==> src/rtl/mac_pkg.sv <==
// Shared instruction encoding and latency helper for the mac_col_db systolic column.
package mac_pkg;
    localparam int INST_LOAD = 0;
    localparam int INST_EXEC = 1;
    localparam int INST_SWAP = 2;
    localparam int INST_W    = 3;

    typedef logic [INST_W-1:0] inst_t;

    // Register count from i_inst[INST_EXEC] to fifo_wr.
    function automatic int mac_lat(input int pr);
        return 3 + $clog2(pr);
    endfunction
endpackage

==> src/rtl/mac_add_tree.sv <==
// Pipelined signed adder tree: log2(n) registered levels, each one bit wider, with a valid sideband.
// MAC_COL_DB_OPISO_EN: a level register loads only when its input holds a valid sample.
module mac_add_tree #(
    parameter int w_in = 8,
    parameter int n    = 8
)(
    input  logic                              clk,
    input  logic                              reset,
    input  logic [n*w_in-1:0]                 in_data,
    input  logic                              in_vld,
    output logic signed [w_in+$clog2(n)-1:0]  out_data,
    output logic                              out_vld
);
    localparam int LV = $clog2(n);

    genvar l, j;
    generate
        for (l = 1; l <= LV; l++) begin : g_lvl
            localparam int WI = w_in + l - 1;
            localparam int WO = w_in + l;
            localparam int NO = n >> l;

            logic [2*NO*WI-1:0] src;
            logic               src_vld;
            logic [NO*WO-1:0]   sum_d;
            logic [NO*WO-1:0]   sum_q;
            logic               vld_q;

            if (l == 1) begin : g_first
                assign src     = in_data;
                assign src_vld = in_vld;
            end else begin : g_next
                assign src     = g_lvl[l-1].sum_q;
                assign src_vld = g_lvl[l-1].vld_q;
            end

            for (j = 0; j < NO; j++) begin : g_add
                logic signed [WI-1:0] a;
                logic signed [WI-1:0] b;
                assign a = src[2*j*WI +: WI];
                assign b = src[(2*j+1)*WI +: WI];
                assign sum_d[j*WO +: WO] = {a[WI-1], a} + {b[WI-1], b};
            end

            always_ff @(posedge clk or negedge reset) begin
                if (!reset) begin
                    sum_q <= '0;
                    vld_q <= 1'b0;
                end else begin
                    vld_q <= src_vld;
`ifdef MAC_COL_DB_OPISO_EN
                    if (src_vld) sum_q <= sum_d;
`else
                    sum_q <= sum_d;
`endif
                end
            end
        end
    endgenerate

    assign out_data = g_lvl[LV].sum_q;
    assign out_vld  = g_lvl[LV].vld_q;
endmodule

==> src/rtl/mac_col_db.sv <==
// One column of the Q.K systolic array with double-buffered key banks and a pipelined dot product.
// MAC_COL_DB_OPISO_EN: product/tree registers load only on valid execute, so out holds between psums.
module mac_col_db
    import mac_pkg::*;
#(
    parameter int bw      = 4,
    parameter int pr      = 8,
    parameter int ncol    = 8,
    parameter int col_id  = 0,
    parameter int bw_psum = 2*bw + $clog2(pr)
)(
    input  logic                      clk,
    input  logic                      reset,
    input  logic [INST_W-1:0]         i_inst,
    input  logic [pr*bw-1:0]          q_in,
    output logic [pr*bw-1:0]          q_out,
    output logic [INST_W-1:0]         o_inst,
    output logic signed [bw_psum-1:0] out,
    output logic                      fifo_wr,
    output logic                      key_rdy
);
    localparam int PW    = 2*bw;
    localparam int CNT_W = (ncol > 1) ? $clog2(ncol) : 1;
    localparam logic [CNT_W-1:0] CNT_HIT = CNT_W'(ncol - 1 - col_id);

    function automatic logic signed [PW-1:0] lane_mul(input logic signed [bw-1:0] a,
                                                      input logic signed [bw-1:0] b);
        return PW'(a) * PW'(b);
    endfunction

    inst_t                 inst_q;
    logic [pr*bw-1:0]      query_q;
    logic [1:0][pr*bw-1:0] key_bank;
    logic                  active_sel;
    logic                  shadow_valid;
    logic                  load_ready;
    logic [CNT_W-1:0]      cnt;
    logic                  vld_p0;
    logic [pr*PW-1:0]      prod_d;
    logic [pr*PW-1:0]      prod_p1;
    logic                  vld_p1;

    logic                  swap_do;
    logic                  load_hit;
    logic                  cap_bank;
    logic [pr*bw-1:0]      key_act;

    // Swap resolves before capture, so a same-edge capture lands in the post-swap shadow bank.
    assign swap_do  = inst_q[INST_SWAP] & shadow_valid;
    assign load_hit = inst_q[INST_LOAD] & load_ready & (cnt == CNT_HIT);
    assign cap_bank = swap_do ? active_sel : ~active_sel;
    assign key_act  = key_bank[active_sel];

    // Stage p0: instruction/query registers, key banks and load bookkeeping.
    always_ff @(posedge clk or negedge reset) begin
        if (!reset) begin
            inst_q       <= '0;
            query_q      <= '0;
            key_bank     <= '0;
            active_sel   <= 1'b0;
            shadow_valid <= 1'b0;
            load_ready   <= 1'b1;
            cnt          <= '0;
            vld_p0       <= 1'b0;
        end else begin
            inst_q <= i_inst;
            vld_p0 <= inst_q[INST_EXEC];
            if (inst_q[INST_LOAD] | inst_q[INST_EXEC]) query_q <= q_in;

            if (swap_do) begin
                active_sel   <= ~active_sel;
                shadow_valid <= 1'b0;
            end
            if (load_hit) begin
                key_bank[cap_bank] <= q_in;
                shadow_valid       <= 1'b1;
            end

            if (!inst_q[INST_LOAD]) begin
                load_ready <= 1'b1;
                cnt        <= '0;
            end else if (load_ready) begin
                if (cnt == CNT_HIT) begin
                    load_ready <= 1'b0;
                    cnt        <= '0;
                end else begin
                    cnt <= cnt + 1'b1;
                end
            end
        end
    end

    genvar i;
    generate
        for (i = 0; i < pr; i++) begin : g_mul
            assign prod_d[i*PW +: PW] = lane_mul(query_q[i*bw +: bw], key_act[i*bw +: bw]);
        end
    endgenerate

    // Stage p1: lane products against the active key bank.
    always_ff @(posedge clk or negedge reset) begin
        if (!reset) begin
            prod_p1 <= '0;
            vld_p1  <= 1'b0;
        end else begin
            vld_p1 <= vld_p0;
`ifdef MAC_COL_DB_OPISO_EN
            if (vld_p0) prod_p1 <= prod_d;
`else
            prod_p1 <= prod_d;
`endif
        end
    end

    // Stages p2..: reduction tree, final level is the registered psum.
    mac_add_tree #(
        .w_in (PW),
        .n    (pr)
    ) u_tree (
        .clk      (clk),
        .reset    (reset),
        .in_data  (prod_p1),
        .in_vld   (vld_p1),
        .out_data (out),
        .out_vld  (fifo_wr)
    );

    assign q_out   = query_q;
    assign o_inst  = inst_q;
    assign key_rdy = shadow_valid;
endmodule
==> config.mk <==
export PLATFORM = asap7
export DESIGN_NAME = mac_col_db
export DESIGN_NICKNAME = d
export VERILOG_FILES = /design/src/rtl/mac_pkg.sv /design/src/rtl/mac_add_tree.sv /design/src/rtl/mac_col_db.sv
export SDC_FILE = /design/constraint.sdc
export NUM_CORES = 1
export LEC_CHECK = 0
export BUFFER_PORTS_ARGS = -buffer_cell BUFx2_ASAP7_75t_R
export CAP_MARGIN = 30
export CELL_PAD_IN_SITES_DETAIL_PLACEMENT = 0
export CELL_PAD_IN_SITES_GLOBAL_PLACEMENT = 1
export CORE_UTILIZATION = 55
export CORNER = TC
export CTS_CLUSTER_SIZE = 40
export DETAILED_ROUTE_END_ITERATION = 6
export GPL_ROUTABILITY_DRIVEN = 0
export PLACE_DENSITY_LB_ADDON = 0.1
export SYNTH_ARGS = -nofsm -noshare
export SYNTH_HDL_FRONTEND = slang
export SYNTH_SLANG_ARGS = --single-unit
==> constraint.sdc <==
# times in ps, capacitances in fF
create_clock -name clk -period 860 [get_ports clk]
set_input_delay 172 -clock clk [delete_from_list [all_inputs] [get_ports clk]]
set_output_delay 172 -clock clk [all_outputs]
set_load 5 [all_outputs]
==> impl_results.md <==
* Status: completed
* Chip Height at 21.4 um
* GR Overflow Total at 0
* Yosys cell types at 39
* Main synth FF type: DFFASRHQNx1
* CTS clk-pin slew, worst paths at 15 ps
* Post-placement cell area at 223 um2
* Nets at 1,799
* Critical path launch point type: register
* Largest net degree at the start of global routing at 113
* Max incr delay on CP at 114 ps
* Gr usage total at 0.0862
* Hold-fix buffers, CTS at 0
* DRC viols at 0
* Synthesized area per cell at 0.152 um2
* Core area at 371 um2
* Worst Hold Class: register to register
* Mapped cell area at 207 um2
* Slew HR at 0.237
* Global routing usage on M3 at 0.173
* Clock share of power at 0.244
* Vias in the first global route at 11,000
* Register Area at 91.4 um2
* M2 Usage GRT at 0.210
* Worst slew pin tran at 244 ps
* Worst skew pair latency at 103 ps
* Most common cell in the netlist: DFFASRHQNx1
* Crit Path Max Fanout at 34
* CP max stage cell: DFFASRHQNx1
* Core Rows at 71
* Flops & latches, synth at 241
* 1st-iter DRT viols at 306
* PD cells at 5140 nW/um2
* Cell mode on critical path: FAx1
* H-tree depth at 1
* FMAX at 1480 MHz
* DPL Wire Length at 2320 um
* Fin crit share at 0.785
* Worst-case clock buffer depth at 3
* Top Usage Layer GRT: M2
* Area leader, netlist: DFFASRHQNx1
* RR Startpoint: active_sel
* CTS tree: done
* First drt pass iteration count at 4
* Layout area overhead at 12.1%
* Routing usage on M4 at 0.0231
* Die area at 458 um2
* Max Clock Skew at 8.31 ps
* Hold endpoint: u_tree.g_lvl[2].vld_q
* Worst hold margin at 44.5 ps
* Core Util, Final at 0.627
* Critical path class: register to register
* DR vias at 11,400
* Number of fillers in the final layout at 1,992
* Post-synth ARST share at 1.00
* Critical R2R Capture: prod_p1[22]
* Post-CTS setup buffer count at 0
* WP data arrival at 758 ps
* Register-to-Register Path Depth at 11
* Starting Density at 0.559
* Sw Share at 0.349
* Global-route wire length before repair at 5310 um
* Number of CTS-inserted buffers at 30
* Final Hold Vio Count at 0
* N_diodes at 0
* Final setup fails at 0
* Final setup margin at 185 ps
* IO buf count at 84
* Min Tclk post-route at 675 ps
* Comb power frac at 0.395
* RSZ-0062 raised after global routing: false
* Setup crit end kind: register
* Leak Pwr at 167 nW
* Setup TNS at 0 ps
* Crit path cell chain: INVx3 > AO21x1 > NOR2x1 > FAx1 > FAx1 > INVx1 > FAx1 > AND3x1 > OA211x2 > OR3x1 > XNOR2x1
* Min-delay src: u_tree.g_lvl[1].vld_q
* CTS sink cnt at 241
* Post-route antenna net violation count at 0
* R2r setup slk at 185 ps
* Final wirelength at 3130 um
* Cts repair resizes at 0
* Sw power at 0.417 mW
* Area contributors post-synth: DFFASRHQNx1 (44%), FAx1 (9.8%), XNOR2x2 (8.1%), NOR2x1 (7.6%), AO21x1 (6.0%)
* Fin. max-slew vios at 0
* WP data required at 943 ps
* Die Wd at 21.4 um
* Share of cells above drive strength 1 at 0.273
* Internal power at 0.777 mW
* Worst slack, placed at 181 ps
* Post-synth top area share at 0.441
* Design Area, Final at 232 um2
* Yosys warning count at 1
* VDD IR max at 1.60 mV
* Synth Instances at 1,366
* Root Driver: BUFx4
* Synth top cells by count: DFFASRHQNx1 (241), INVx1 (218), NOR2x1 (181)
* Sequential share of power at 0.360
* Avg WL per Cell at 1.71 um
* Maxcap violations at 0
* Via/cell ratio at 6.25
* Multi-input gate area at 100 um2
* Hold Path Depth at 1
* Sequential area share after synthesis at 0.441
* IO Pins at 85
[through the flow]
| step | total power, mW | instances |
|---|---|---|
| 4_1_cts | 1.20 | 1823 |
| 2_1_floorplan | 0.855 | 1606 |
| 3_3_place_gp | 0.906 | 1770 |
| 3_5_place_dp | 0.912 | 1770 |
| 6_report | 1.19 | 1826 |
| 5_1_grt | 1.24 | 1826 |
[registers in the layout, indices dropped and copies added (netlist names)]
name and cells:
load_ready 1, cnt 3, vld_p0 1, u_tree.out_vld 1, active_sel 1, u_tree.out_data 11
key_rdy 1, vld_p1 1, q_out 32, o_inst 3, prod_p1 64, u_tree.g_lvl.vld_q 2
key_bank 64, u_tree.g_lvl.sum_q 56
[worst max-delay path, delay by kind of cell (launching register included)]
family	cells	cell delay, ps
fa+ha+maj	3	214
flops	1	114
compound gates	2	108
simple gates	3	97
buf+inv	2	93
xor+xnor	1	15
[cell families (layout without fill, tap and decap cells)]
group                    after synthesis  count (layout)  synth area share
buffers and inverters                287             365            0.0744
XOR/XNOR                             154             154             0.120
AO/OA/AOI/OAI                        192             192            0.0907
other                                  1             241          0.000211
flip-flops                           241             241             0.441
adder cells (fa/ha/maj)              135             135             0.120
AND/OR/NAND/NOR                      356             356             0.153
[power by group through the flow]
stage | sequential [mW] | combinational [mW] | clock, mW
finish | 0.430 | 0.472 | 0.292
global route | 0.436 | 0.498 | 0.309
CTS | 0.431 | 0.476 | 0.297
detailed placement | 0.437 | 0.475 | 0
global placement | 0.436 | 0.470 | 0
floorplan | 0.420 | 0.434 | 0
[cells in the final DEF (no fill, tap or decap), types with 36 or more instances in the layout]
cell         instances
AND2x2              77
INVx1              218
FAx1                99
TIEHIx1            241
XNOR2x2            104
AO21x1             141
BUFx2               92
NOR2x1             181
MAJx2               36
XOR2x2              37
DFFASRHQNx1        241
[layer usage]
metal  routed length [um]  vias up
M1                      -     4276
M2                   1220     6585
M3                   1560      459
M4                    247       95
M5                    100        0
M6                      0        0
M7                      0        -
[area by class of cell]
type | count | share of cell area
Multi-Input combinational cell | 837 | 0.432
Sequential cell | 241 | 0.393
Tie cell | 241 | 0.0454
Inverter | 219 | 0.0414
Clock buffer | 52 | 0.0349
Timing Repair Buffer | 93 | 0.0348
Tap cell | 142 | 0.0178
Clock inverter | 1 | 0.000314
[worst max path at each step]
stage	start	end	slack (ps)	cells past startpoint
finish	active_sel	prod_p1[22]	185	11
global route	active_sel	prod_p1[22]	152	11
CTS	active_sel	prod_p1[22]	181	11
detailed placement	active_sel	prod_p1[22]	181	11
global placement	active_sel	prod_p1[22]	199	11
floorplan	active_sel	prod_p1[30]	285	14
No activity file was read; power rests on OpenSTA's default activity.
